[src/rtl/pq_drain_reader.sv]
// Read-side master for the priority queue core. A start pulse begins a drain.
// Each removed key/data pair is captured and handed downstream over valid/ready.
// Along the way it checks that keys leave in priority order and that every
// remove request is acknowledged in time.
module pq_drain_reader #(
    parameter int KW        = 8,
    parameter int DW        = 8,
    parameter int MIN_FIRST = 1,
    parameter int TIMEOUT   = 64,
    parameter int CNT_W     = 8
) (
    input  logic             clk,
    input  logic             rst_n,
    input  logic             start_i,
    input  logic [CNT_W-1:0] pop_len_i,
    input  logic             pq_empty_i,
    output logic             rm_req_o,
    input  logic             rm_ack_i,
    input  logic [KW-1:0]    rm_key_i,
    input  logic [DW-1:0]    rm_data_i,
    output logic             out_valid_o,
    input  logic             out_ready_i,
    output logic [KW-1:0]    out_key_o,
    output logic [DW-1:0]    out_data_o,
    output logic [CNT_W-1:0] pop_cnt_o,
    output logic             busy_o,
    output logic             done_o,
    output logic             order_err_o,
    output logic             tmo_err_o
);

    localparam int WAIT_W = $clog2(TIMEOUT + 1);
    // Last REQ cycle before a missing ack is declared a timeout.
    localparam logic [WAIT_W-1:0] WAIT_LAST = WAIT_W'(TIMEOUT - 1);

    typedef enum logic [2:0] {
        IDLE,
        CHECK,
        REQ,
        HOLD,
        DONE
    } state_e;

    state_e             state_q, state_d;
    logic [CNT_W-1:0]   len_q, len_d;
    logic [CNT_W-1:0]   pop_cnt_q, pop_cnt_d;
    logic [WAIT_W-1:0]  wait_q, wait_d;
    logic [KW-1:0]      out_key_q, out_key_d;
    logic [DW-1:0]      out_data_q, out_data_d;
    logic [KW-1:0]      last_key_q, last_key_d;
    logic               last_vld_q, last_vld_d;
    logic               order_err_q, order_err_d;
    logic               tmo_err_q, tmo_err_d;
    logic               key_bad;

    // The new key breaks priority order relative to the previously captured one.
    assign key_bad = (MIN_FIRST != 0) ? (rm_key_i < last_key_q)
                                      : (rm_key_i > last_key_q);

    // State and datapath registers; reset aborts a drain at once.
    // NOTE: non-blocking assignments here so every register samples pre-edge values.
    always_ff @(posedge clk or negedge rst_n) begin
        if (!rst_n) begin
            state_q     <= IDLE;
            len_q       <= '0;
            pop_cnt_q   <= '0;
            wait_q      <= '0;
            out_key_q   <= '0;
            out_data_q  <= '0;
            last_key_q  <= '0;
            last_vld_q  <= 1'b0;
            order_err_q <= 1'b0;
            tmo_err_q   <= 1'b0;
        end else begin
            state_q     <= state_d;
            len_q       <= len_d;
            pop_cnt_q   <= pop_cnt_d;
            wait_q      <= wait_d;
            out_key_q   <= out_key_d;
            out_data_q  <= out_data_d;
            last_key_q  <= last_key_d;
            last_vld_q  <= last_vld_d;
            order_err_q <= order_err_d;
            tmo_err_q   <= tmo_err_d;
        end
    end

    // Next-state logic: drain sequencing, capture, order check and timeout.
    always_comb begin
        // NOTE: every _d defaults to its _q first, so no path can infer a latch.
        state_d     = state_q;
        len_d       = len_q;
        pop_cnt_d   = pop_cnt_q;
        wait_d      = wait_q;
        out_key_d   = out_key_q;
        out_data_d  = out_data_q;
        last_key_d  = last_key_q;
        last_vld_d  = last_vld_q;
        order_err_d = order_err_q;
        tmo_err_d   = tmo_err_q;

        case (state_q)
            IDLE: begin
                if (start_i) begin
                    len_d       = pop_len_i;
                    pop_cnt_d   = '0;
                    order_err_d = 1'b0;
                    tmo_err_d   = 1'b0;
                    last_vld_d  = 1'b0;
                    state_d     = CHECK;
                end
            end
            CHECK: begin
                wait_d = '0;
                if (pq_empty_i || ((len_q != '0) && (pop_cnt_q == len_q))) begin
                    state_d = DONE;
                end else begin
                    state_d = REQ;
                end
            end
            REQ: begin
                if (rm_ack_i) begin
                    out_key_d  = rm_key_i;
                    out_data_d = rm_data_i;
                    if (last_vld_q && key_bad) begin
                        order_err_d = 1'b1;
                    end
                    last_key_d = rm_key_i;
                    last_vld_d = 1'b1;
                    state_d    = HOLD;
                end else if (wait_q == WAIT_LAST) begin
                    tmo_err_d = 1'b1;
                    state_d   = DONE;
                end else begin
                    wait_d = wait_q + 1'b1;
                end
            end
            HOLD: begin
                if (out_ready_i) begin
                    // Saturate in drain-all mode; the drain itself keeps going.
                    if (pop_cnt_q != '1) begin
                        pop_cnt_d = pop_cnt_q + 1'b1;
                    end
                    state_d = CHECK;
                end
            end
            DONE:    state_d = IDLE;
            default: state_d = IDLE;
        endcase
    end

    // Handshake outputs decode straight from state so reset drops them immediately.
    assign rm_req_o    = (state_q == REQ);
    assign out_valid_o = (state_q == HOLD);
    assign done_o      = (state_q == DONE);
    assign busy_o      = (state_q != IDLE);
    assign out_key_o   = out_key_q;
    assign out_data_o  = out_data_q;
    assign pop_cnt_o   = pop_cnt_q;
    assign order_err_o = order_err_q;
    assign tmo_err_o   = tmo_err_q;

endmodule

[config.mk]
export PLATFORM = asap7
export DESIGN_NAME = pq_drain_reader
export DESIGN_NICKNAME = d
export VERILOG_FILES = /design/src/rtl/pq_drain_reader.sv
export SDC_FILE = /design/constraint.sdc
export NUM_CORES = 1
export LEC_CHECK = 0
export BUFFER_PORTS_ARGS = -buffer_cell BUFx3_ASAP7_75t_R
export CAP_MARGIN = 30
export CORE_ASPECT_RATIO = 0.5
export CORE_MARGIN = 1
export CORE_UTILIZATION = 50
export CORNER = WC
export CTS_CLUSTER_DIAMETER = 20
export DETAILED_ROUTE_END_ITERATION = 12
export PLACE_DENSITY = 0.84
export SYNTH_ARGS = -nofsm -noshare
export SYNTH_HDL_FRONTEND = slang
export SYNTH_SLANG_ARGS = --single-unit
[constraint.sdc]
# times in ps, capacitances in fF
create_clock -name clk -period 360 [get_ports clk]
set_input_delay 18 -clock clk [delete_from_list [all_inputs] [get_ports clk]]
set_output_delay 18 -clock clk [all_outputs]
set_load 2 [all_outputs]
; Word level (Yosys, flattened, before mapping)
; Cells that the tools add are included.
[classes]
n_lt_le_gt_ge = 1
reduce_logical = 17
muxes = 22
addsub = 2
eq_ne = 16
[ops]
columns = operator, count
row1 = two-way mux 8 bit, 3
row2 = one-hot mux 8 bit (2 select lines), 1
row3 = two-way mux 3 bit, 5
row4 = two-way mux 7 bit, 2
row5 = one-hot mux 7 bit (2 select lines), 1
row6 = one-hot mux 3 bit (4 select lines), 1
row7 = AND reduction 4 bit, 3
row8 = "inequality test 2 x 1 -> 1 bit, second input constant", 5
row9 = AND reduction 3 bit, 3
row10 = "adder 8 x 1 -> 8 bit, second input constant", 1
row11 = equality test 8 bit, 1
row12 = less-than comparator 8 bit, 1
row13 = "inequality test 8 bit, second input constant", 1
row14 = nonzero test 8 bit, 1
row15 = "adder 7 x 1 -> 7 bit, second input constant", 1
row16 = "equality test 7 x 6 -> 1 bit, second input constant", 1
row17 = "equality test 3 x 2 -> 1 bit, second input constant", 2
row18 = two-way mux 1 bit, 6
row19 = "inequality test 2 bit, second input constant", 3
row20 = one-hot mux 1 bit (2 select lines), 3
row21 = nonzero test 2 bit, 3
row22 = AND reduction 2 bit, 2
row23 = "equality test 3 x 1 -> 1 bit, second input constant", 1
row24 = "equality test 3 bit, second input constant", 1
row25 = 5 further kinds, 6
[word_totals]
elab_cells = 67
register_bits = 45
output_inout_bits = 30
in_bits = 30

; Logic depth before layout (Yosys ltp)
; Gate-level depths: netlist of run 1.
[depth]
word_depth = 5
ltp_mapped = 7
mapped_depth_nobuf = 6

; Least setup slack after synthesis of run 1
; Ideal clock, no wire load.
[synth_path]
kind = register to register
startpoint = reg pop_cnt_q[3] (netlist: pop_cnt_o[3])
endpoint = reg pop_cnt_q[3] (netlist: pop_cnt_o[3])
setup_time_ps = 37.5
period_less_slack_ps = 416.5
t_required_ps = 322.5
path_buffers = 1
path_slack_ps = -56.5
path_stages_with_launch = 7
t_arrival_ps = 379.0
path_cell_list = DFFASRHQNx1 -> OR4x1 -> OR4x1 -> OA211x2 -> BUFx6f -> AO21x1 -> OAI21x1
[synth_between]
elab_chain_cells = 4
elab_cells_between_ends = 7
cone_classes = 1 x add/sub / 2 x eq/ne / 3 x mux / 1 x reduce/logical
[synth_lines]
columns = element, line_no
row1 = from (decl), 46  ; logic [CNT_W-1:0] pop_cnt_q, pop_cnt_d;
row2 = from (signal assigned), 77  ; pop_cnt_q <= pop_cnt_d;
row3 = adder 8 x 1 -> 8 bit, 142  ; pop_cnt_d = pop_cnt_q + 1'b1;
row4 = two-way mux 8 bit, 141  ; if (pop_cnt_q != '1) begin
row5 = two-way mux 8 bit, 139  ; if (out_ready_i) begin
row6 = one-hot mux 8 bit (2 select lines), 102  ; case (state_q)
; Parallel ways exist; a longest one is shown, timed or not. The select of a mux whose other input is x is not followed.
; A chain may end at the register's enable or synchronous reset.

; Final worst setup path of run 1
[layout_path]
startpoint = reg pop_cnt_q[2] (netlist: pop_cnt_o[2])
endpoint = reg pop_cnt_q[1] (netlist: pop_cnt_o[1])
[layout_between]
elab_chain_cells = 3
[layout_lines]
columns = element, line_no
row1 = inequality test 8 bit, 141
row2 = inequality test 2 x 1 -> 1 bit (no source line), --
row3 = AND reduction 4 bit (no source line), --
; Every way passes these cells.

==> results of run 1 <==
[power groups by stage]
stage | logic (mW) | clock network, mW | registers (mW)
global route | 0.415 | 0.0807 | 0.194
finish | 0.398 | 0.0763 | 0.192
floorplan | 0.258 | 0 | 0.191
global placement | 0.352 | 0 | 0.194
detailed placement | 0.357 | 0 | 0.196
CTS | 0.379 | 0.0772 | 0.191
[per-stage QoR]
step | setup WS (ps) | area (sq um) | total power [mW] | setup TNS (ps)
2_1_floorplan | -50.9 | 39.4 | 0.449 | -450
3_3_place_gp | -35.3 | 48.6 | 0.546 | -382
3_5_place_dp | -43.2 | 48.6 | 0.553 | -499
4_1_cts | -39.9 | 53.1 | 0.648 | -337
5_1_grt | -50.3 | 54.1 | 0.690 | -561
6_report | -39.7 | 54.1 | 0.666 | -341
[synth_stat cells]
master | n | area (sq um)
DFFASRHQNx1 | 45 | 17.1
AO21x1 | 35 | 3.06
INVx1 | 33 | 1.44
AND3x1 | 21 | 1.84
NOR2x1 | 15 | 1.31
NAND2x1 | 11 | 0.962
OA21x2 | 11 | 1.12
OAI21x1 | 11 | 1.28
OR3x1 | 10 | 0.875
AND2x2 | 8 | 0.700
XOR2x2 | 8 | 1.28
BUFx2 | 7 | 0.510
OR4x1 | 6 | 0.612
OA211x2 | 5 | 0.583
OR2x2 | 5 | 0.437
AND4x1 | 4 | 0.408
AO22x1 | 3 | 0.394
AOI21x1 | 3 | 0.350
BUFx3 | 3 | 0.262
MAJx2 | 3 | 0.394
XNOR2x2 | 3 | 0.481
INVx2 | 2 | 0.117
OAI22x1 | 2 | 0.292
OR5x1 | 2 | 0.233
AO21x2 | 1 | 0.102
AOI211x1 | 1 | 0.175
BUFx4f | 1 | 0.117
BUFx6f | 1 | 0.146
BUFx8 | 1 | 0.175
NAND2x2 | 1 | 0.146
NOR3x2 | 1 | 0.292
OA33x2 | 1 | 0.146
OR4x2 | 1 | 0.117
TIEHIx1 | 1 | 0.0437
[worst max-delay path: stages, from the launching register on]
cell,delay (ps)
DFFASRHQNx1,108
OR4x1,71
OR4x1,59
OA211x2,75
OA21x2,41
OAI22x1,18
[cell type report]
| type | instances | share of cell area |
|---|---|---|
| Clock buffer | 8 | 0.0183 |
| Inverter | 35 | 0.0296 |
| Multi-Input combinational cell | 172 | 0.331 |
| Sequential cell | 45 | 0.315 |
| Tap cell | 44 | 0.0237 |
| Tie cell | 45 | 0.0364 |
| Timing Repair Buffer | 160 | 0.246 |
[what timing repair did]
action,4_1_cts,5_1_grt
hold buffers,37,4
pin swaps,10,12
hold endpoints to repair,72,4
endpoints found under the setup margin,36,40
setup buffers,6,3
[per-layer routing]
metal / share of wire / vias to the layer above
M1: - / 1248
M7: 0 / -
M6: 0 / 0
M4: 0.12 / 39
M5: 0.053 / 0
M2: 0.32 / 1746
M3: 0.50 / 242
[registers in the layout, indices dropped and copies added, names as in the netlist]
signal,cells
wait_q,7
tmo_err_o,1
last_vld_q,1
state_q,3
order_err_o,1
last_key_q,8
pop_cnt_o,8
out_data_o,8
len_q,8
[path summary, 6_finish.rpt]
| kind | slack [ps] | cells after the start | from | end |
|---|---|---|---|---|
| setup / recovery | -40 | 5 | pop_cnt_o[2] | pop_cnt_o[1] |
| hold / removal | 2 | 4 | rst_n | out_data_o[7] |
| setup reg to reg | -40 | 5 | pop_cnt_o[2] | pop_cnt_o[1] |
| hold reg to reg | 83 | 1 | last_vld_q | last_vld_q |
| max in group asynchronous | 315 | 4 | rst_n | pop_cnt_o[2] |
| min in group clk | 3 | 4 | rm_data_i[4] | out_data_o[4] |
[logic make-up after synthesis]
family / synth area share
other cells: 0.00117
xor+xnor: 0.0471
flops: 0.455
compound gates: 0.200
buf+inv: 0.0739
simple gates: 0.212
fa+ha+maj: 0.0105
==> qor.yml, run 1 <==
power:
  power.static_leakage_nw: 622
  pwr-share-clk: 0.114
  comb_power_share: 0.598
  switching_power_uw: 247
  p_sw_frac: 0.371
  p_seq_frac: 0.288
  powerDensity_nw_per_um2: 12300
  ir_worst_vdd_uv: 4820
  intPower_uw: 418
die:
  die_x_um: 14.2
  start_util: 0.517
  fp.dieH_um: 8.12
  ios: 60
  dieArea_sq_um: 116
  num_rows: 22
  core_area_sq_um: 72.5
detailed_routing:
  routed-via-count: 3275
  drt_iter0_markers: 66
  dr.pass1.iters: 4
  dr_wl_m4_um: 103
  drc: 0
  ant_nets: 0
  drt-wirelength-per-cell_um: 1.67
  dr_wl_m3_um: 424
  m2_length_um: 275
  vias_per_cell: 6.43
  routed_wl_um: 849
global_routing:
  gr-usage-m2: 0.193
  grt_pass1_vias: 3121
  grt_max_degree: 46
  grt_pass1_wl_um: 1370
  use_m4: 0.0309
  m3_usage: 0.184
  gr-total-overflow: 0
  gr-usage-all-layers: 0.0914
  top_usage_layer: "M2"
finish:
  antenna_cells: 0
  layout.cells.non_filler: 509
  seq_area_sq_um: 17.1
  fillers: 341
  drive_gt1_frac: 0.486
  multi_input_area_sq_um: 17.9
  final_common_cell: "BUFx2"
  final_cell_mix: "BUFx2, BUFx3, DFFASRHQNx1, TIEHIx1, AO21x1"
  fin_nets: 494
  area_growth_pct: 44.4
  post-route-util: 0.746
placement:
  gp_routability_congestion: 0.550
  io_buffers: 59
  dpl.hpwl_um: 600
  dp.cells: 452
setup_path:
  worstPathArrival_ps: 454
  end_kind: "register"
  required_ps: 415
  worstSetupPathType: "reg2reg"
  worstPathMaxFanout: 8
  worst_setup_path_start_kind: "register"
sta:
  min_period_ps: 400
  worstMarginPinSlew_ps: 114
  layout_setup_ws_ps: -39.7
  hold_viol_final: 0
  finClkSkew_ps: 5.70
  clock.fmax_mhz: 2500
  slew_viol_final: 0
  maxSlewHeadroom: 0.643
  finalHoldWorstSlack_ps: 1.73
  setup_viol: 17
  finalCritPeriodShare: 1.11
  rsz0062_at_grt: "yes"
yosys:
  ys_warn_count: 1
  synth.avg_cell_area_sq_um: 0.141
  synthesis.area_sq_um: 37.5
  ys_types: 34
  ys_seq_area_frac: 0.455
  synth-seq-cells: 45
  synth_cells: 266
status:
  violations: "setup timing"
  status: "complete, but fails checks"
clock_tree:
  cts_buffers: 5
  cts-root-buf: "BUFx4"
  cts_tree: "built"
  htree_num_levels: 2
  cts_sinks: 45
  path_clk_slew_ps: 37
  clkLatencyLatePin_ps: 83
  ctsLongestPathBuffers: 2
run:
  drv_cap: 0
min_path:
  hold_path_class: "in2async"
Note: power is estimated with default switching activity, not from simulation.
==> inputs of run 2 (changes only) <==
--- a/config.mk
+++ b/config.mk
@@ -13,7 +13,9 @@
 export CORNER = WC
 export CTS_CLUSTER_DIAMETER = 20
 export DETAILED_ROUTE_END_ITERATION = 12
+export GPL_TIMING_DRIVEN = 0
 export PLACE_DENSITY = 0.84
+export REMOVE_ABC_BUFFERS = 1
 export SYNTH_ARGS = -nofsm -noshare
 export SYNTH_HDL_FRONTEND = slang
 export SYNTH_SLANG_ARGS = --single-unit
==> run 2 against run 1 <==
The run ends with hold timing, setup timing unresolved. Final cell count decreased by 4.1%. Sequential power about the same. Wire length is 3.7% higher. Global-route usage rose by 0.062 points. Clock power shrank 19%. Critical path depth did not move. Total power decreased by 3.0%. Combinational power down 2%. Count of clock-buffer cells in the layout did not move. Non-clock buffer count shrank 24.
==> qor.yml, run 2 (synthesis gave the netlist of run 1 again) <==
finish:
  antenna_cells: 0
  final_cell_mix: "BUFx3, BUFx2, DFFASRHQNx1, TIEHIx1, AO21x1"
  seq_area_sq_um: 17.1
  drive_gt1_frac: 0.475
  area_growth_pct: 39.9
  fin_nets: 473
  final_common_cell: "BUFx3"
  post-route-util: 0.723
  fillers: 322
  multi_input_area_sq_um: 18.4
setup_path:
  worstPathMaxFanout: 8
  critPathBufInv: 0
  slowest_delay_ps: 113
  worstPathArrival_ps: 465
  cp-startpoint: "pop_cnt_o[3]"
  end_kind: "register"
  worstSetupPathType: "reg2reg"
  worstPathCellList: "OR4x1 > OR4x1 > OA211x2 > OA21x2 > OAI22x1"
  crit_slowest_cell: "DFFASRHQNx1"
  worst_path_most_repeated_cell: "OR4x1"
  timing.rr.start: "pop_cnt_o[3]"
  worst_setup_path_start_kind: "register"
  r2r_slack_ps: -53
  required_ps: 412
  cp_top_family: "compound AO/OA/AOI/OAI gates"
power:
  comb_power_share: 0.607
  ir_worst_vdd_uv: 4870
  p_seq_frac: 0.298
  power.static_leakage_nw: 579
  switching_power_uw: 252
  finalPower_uw: 646
  p_sw_frac: 0.391
  pwr-share-clk: 0.095
  powerDensity_nw_per_um2: 12300
  intPower_uw: 393
run:
  drv_cap: 0
detailed_routing:
  drc: 0
  drt-wirelength-per-cell_um: 1.80
  m2_length_um: 297
  drt_iter0_markers: 103
  ant_nets: 0
  routed-via-count: 3227
  dr.pass1.iters: 4
  routed_wl_um: 880
  dr_wl_m4_um: 101
  dr_wl_m3_um: 437
  vias_per_cell: 6.61
sta:
  hold_viol_final: 1
  clock.fmax_mhz: 2420
  slew_viol_final: 0
  rsz0062_at_grt: "yes"
  worstMarginPinSlew_ps: 129
  layout_setup_ws_ps: -52.9
  finalHoldWorstSlack_ps: -1.92
  setup_viol: 9
  finalCritPeriodShare: 1.15
  min_period_ps: 413
  maxSlewHeadroom: 0.597
  finClkSkew_ps: 5.28
clock_tree:
  clkLatencyLatePin_ps: 83
  htree_num_levels: 2
  cts-root-buf: "BUFx4"
  ctsLongestPathBuffers: 2
  cts_buffers: 5
  path_clk_slew_ps: 37
  cts_tree: "built"
  cts_sinks: 45
global_routing:
  gr-total-overflow: 0
  grt_pass1_wl_um: 1390
  grt_pass1_vias: 3103
  grt_max_degree: 46
  gr-usage-all-layers: 0.0920
die:
  fp.dieH_um: 8.12
  die_x_um: 14.2
  ios: 60
  dieArea_sq_um: 116
  start_util: 0.517
  num_rows: 22
  core_area_sq_um: 72.5
placement:
  post-place-ws_ps: -194
  dpl.hpwl_um: 542
  gp_routability_congestion: 0.535
  io_buffers: 59
status:
  status: "complete, but fails checks"
  violations: "hold timing, setup timing"
min_path:
  hold_path_class: "in2async"
==> run 2: metrics by stage <==
step	setup TNS (ps)	instance area (sq um)	instances
after global placement	-4928	44.6	400
after detailed placement	-5193	44.6	400
after floorplan	-3378	38.2	297
after CTS	-393	50.6	471
after global routing	-505	52.4	488
final	-381	52.4	488
==> run 2: final cells by class <==
cell class	count	share of cell area
repair buffers	136	0.214
multi-input cells	174	0.351
inverters	35	0.0323
repair inverters	1	0.00167
clock buffers	8	0.0139
well taps	44	0.0245
tie cells	45	0.0376
flip-flops and latches	45	0.325
==> run 2: worst register-to-register path: cells and delay by family (launching register included) <==
kind	cells	stage delay (ps)
flops	1	113
compound gates	3	136
simple gates	2	134
==> run 2: routing by layer <==
| layer | track usage | part of all wire | vias up |
|---|---|---|---|
| M5 | 0.0297 | 0.043 | 5 |
| M3 | 0.189 | 0.50 | 236 |
| M1 | - | - | 1210 |
| M6 | 0 | 0.0068 | 0 |
| M4 | 0.0355 | 0.11 | 39 |
| M2 | 0.196 | 0.34 | 1737 |
| M7 | 0 | 0 | - |
==> run 2: timing repair <==
| item | CTS | global route |
|---|---|---|
| cloned | 0 | 3 |
| hold endpoints to repair | 70 | 0 |
| pin swaps | 15 | 18 |
| setup buffers | 27 | 14 |
| hold buffers | 36 | 0 |
| endpoints found under the setup margin | 47 | 46 |
==> run 2: path summary, 6_finish.rpt <==
check                                endpoint  depth (start not counted)
worst max-delay path             pop_cnt_o[1]                          5
worst min-delay path            last_key_q[2]                          4
worst max register to register   pop_cnt_o[1]                          5
worst min register to register     last_vld_q                          1
max in group asynchronous        pop_cnt_o[4]                          4
min in group clk                out_data_o[5]                          4
==> run 2: power groups by stage <==
stage	clock network (mW)	logic, mW	registers (mW)
6_report	0.0615	0.392	0.192
5_1_grt	0.0659	0.409	0.195
4_1_cts	0.0628	0.353	0.192
3_5_place_dp	0	0.296	0.210
3_3_place_gp	0	0.291	0.209
2_1_floorplan	0	0.226	0.203
==> inputs of run 3 (changes only) <==
--- a/config.mk
+++ b/config.mk
@@ -14,7 +14,7 @@
 export CTS_CLUSTER_DIAMETER = 20
 export DETAILED_ROUTE_END_ITERATION = 12
 export GPL_TIMING_DRIVEN = 0
-export PLACE_DENSITY = 0.84
+export PLACE_DENSITY = 0.83
 export REMOVE_ABC_BUFFERS = 1
 export SYNTH_ARGS = -nofsm -noshare
 export SYNTH_HDL_FRONTEND = slang
==> run 3 against run 2 <==
The flow finishes with violations (setup timing). Via count is 2.5% higher. Utilization is 0.62 points higher. Count of clock-buffer cells in the layout stayed put. Cell area is 0.86% higher. Flip-flop and latch count stayed put. Wire length is 0.57% higher. Critical path type unchanged. Critical path depth stayed put.
==> qor.yml, run 3 (synthesis gave the netlist of run 1 again) <==
global_routing:
  grt_max_degree: 46
  grt_pass1_vias: 3048
  gr-total-overflow: 0
  gr-usage-all-layers: 0.0933
  grt_pass1_wl_um: 1380
placement:
  io_buffers: 59
  gp_routability_congestion: 0.537
  dpl.hpwl_um: 537
finish:
  antenna_cells: 0
  area_growth_pct: 41.1
  post-route-util: 0.729
  fillers: 335
  drive_gt1_frac: 0.465
  final_cell_mix: "BUFx3, BUFx2, DFFASRHQNx1, TIEHIx1, AO21x1"
  multi_input_area_sq_um: 18.7
  final_common_cell: "BUFx3"
  fin_nets: 472
  seq_area_sq_um: 17.1
clock_tree:
  cts_buffers: 5
  clkLatencyLatePin_ps: 83
  cts_tree: "built"
  cts_sinks: 45
  cts-root-buf: "BUFx4"
  ctsLongestPathBuffers: 2
  path_clk_slew_ps: 38
  htree_num_levels: 2
setup_path:
  worstPathMaxFanout: 8
  required_ps: 414
  cp_top_family: "compound AO/OA/AOI/OAI gates"
  cp-startpoint: "pop_cnt_o[2]"
  worstPathArrival_ps: 476
  worst_path_most_repeated_cell: "OR4x1"
  crit_slowest_cell: "DFFASRHQNx1"
  end_kind: "register"
  worst_setup_path_start_kind: "register"
  slowest_delay_ps: 121
  worstPathCellList: "OR4x1 > OR4x1 > OA211x2 > AO21x1 > OAI21x1"
  worstSetupPathType: "reg2reg"
  timing.rr.start: "pop_cnt_o[2]"
  critPathBufInv: 0
sta:
  worstMarginPinSlew_ps: 110
  setup_tns_ps: -1183
  clock.fmax_mhz: 2370
  slew_viol_final: 0
  hold_viol_final: 0
  maxSlewHeadroom: 0.657
  setup_viol: 38
  layout_setup_ws_ps: -62.3
  rsz0062_at_grt: "yes"
  min_period_ps: 422
  finalCritPeriodShare: 1.17
  finClkSkew_ps: 5.38
die:
  start_util: 0.517
  num_rows: 22
  die_x_um: 14.2
  dieArea_sq_um: 116
  ios: 60
  fp.dieH_um: 8.12
  core_area_sq_um: 72.5
power:
  power.static_leakage_nw: 597
  powerDensity_nw_per_um2: 12500
  ir_worst_vdd_uv: 4420
detailed_routing:
  dr.pass1.iters: 2
  vias_per_cell: 6.79
  routed_wl_um: 885
  drt_iter0_markers: 79
  drt-wirelength-per-cell_um: 1.82
  routed-via-count: 3308
  drc: 0
  ant_nets: 0
status:
  violations: "setup timing"
  status: "complete, but fails checks"
min_path:
  hold_path_class: "in2async"
run:
  drv_cap: 0
==> run 3: final cells by class <==
class | count | share of cell area
clock buffers | 8 | 0.0138
inverters | 35 | 0.0312
multi-input cells | 175 | 0.353
flip-flops and latches | 45 | 0.323
well taps | 44 | 0.0243
tie cells | 45 | 0.0372
repair buffers | 133 | 0.214
repair inverters | 2 | 0.00359
==> run 3: layer usage <==
layer | global-route usage | vias to the layer above | wire length, um
M2 | 0.200 | 1783 | 288
M3 | 0.185 | 268 | 429
M4 | 0.0386 | 47 | 125
M5 | 0.0341 | 0 | 41
M6 | 0 | 0 | 0
M1 | - | 1210 | -
M7 | 0 | - | 0
==> run 3: worst paths after layout <==
kind                       depth (start not counted)             to  slack (ps)
max                                                5   pop_cnt_o[4]         -62
min                                                4  last_key_q[0]           3
max reg2reg                                        5   pop_cnt_o[4]         -62
min reg2reg                                        1     last_vld_q          82
max in group asynchronous                          4      wait_q[3]         319
min in group clk                                   4  out_data_o[3]           4
==> run 3: what timing repair did <==
item,in CTS,in global routing
hold endpoints to repair,70,1
endpoints found under the setup margin,47,48
hold buffers,36,1
pin swaps,22,26
cloned,2,3
setup buffers,31,8
==> run 3: worst reg2reg max path: stages, from the launching register on <==
cell	delay, ps
DFFASRHQNx1	121
OR4x1	70
OR4x1	65
OA211x2	76
AO21x1	48
OAI21x1	13
==> run 3: report_power, final <==
part / switching (mW) / internal, mW
combinational: 0.188 / 0.216
sequential: 0.0339 / 0.161
clock: 0.0354 / 0.0260
total: 0.257 / 0.402
==> run 3: through the flow <==
step	hold WS, ps	instance area (sq um)	total power, mW	cells	worst slack [ps]
after floorplan	-10.2	38.2	0.429	297	-145
after global placement	52.1	44.6	0.499	400	-186
after detailed placement	52.4	44.6	0.506	400	-194
after CTS	1.71	51.8	0.632	477	-58.6
after global routing	0.711	52.9	0.682	487	-68.8
final	3.17	52.9	0.660	487	-62.3
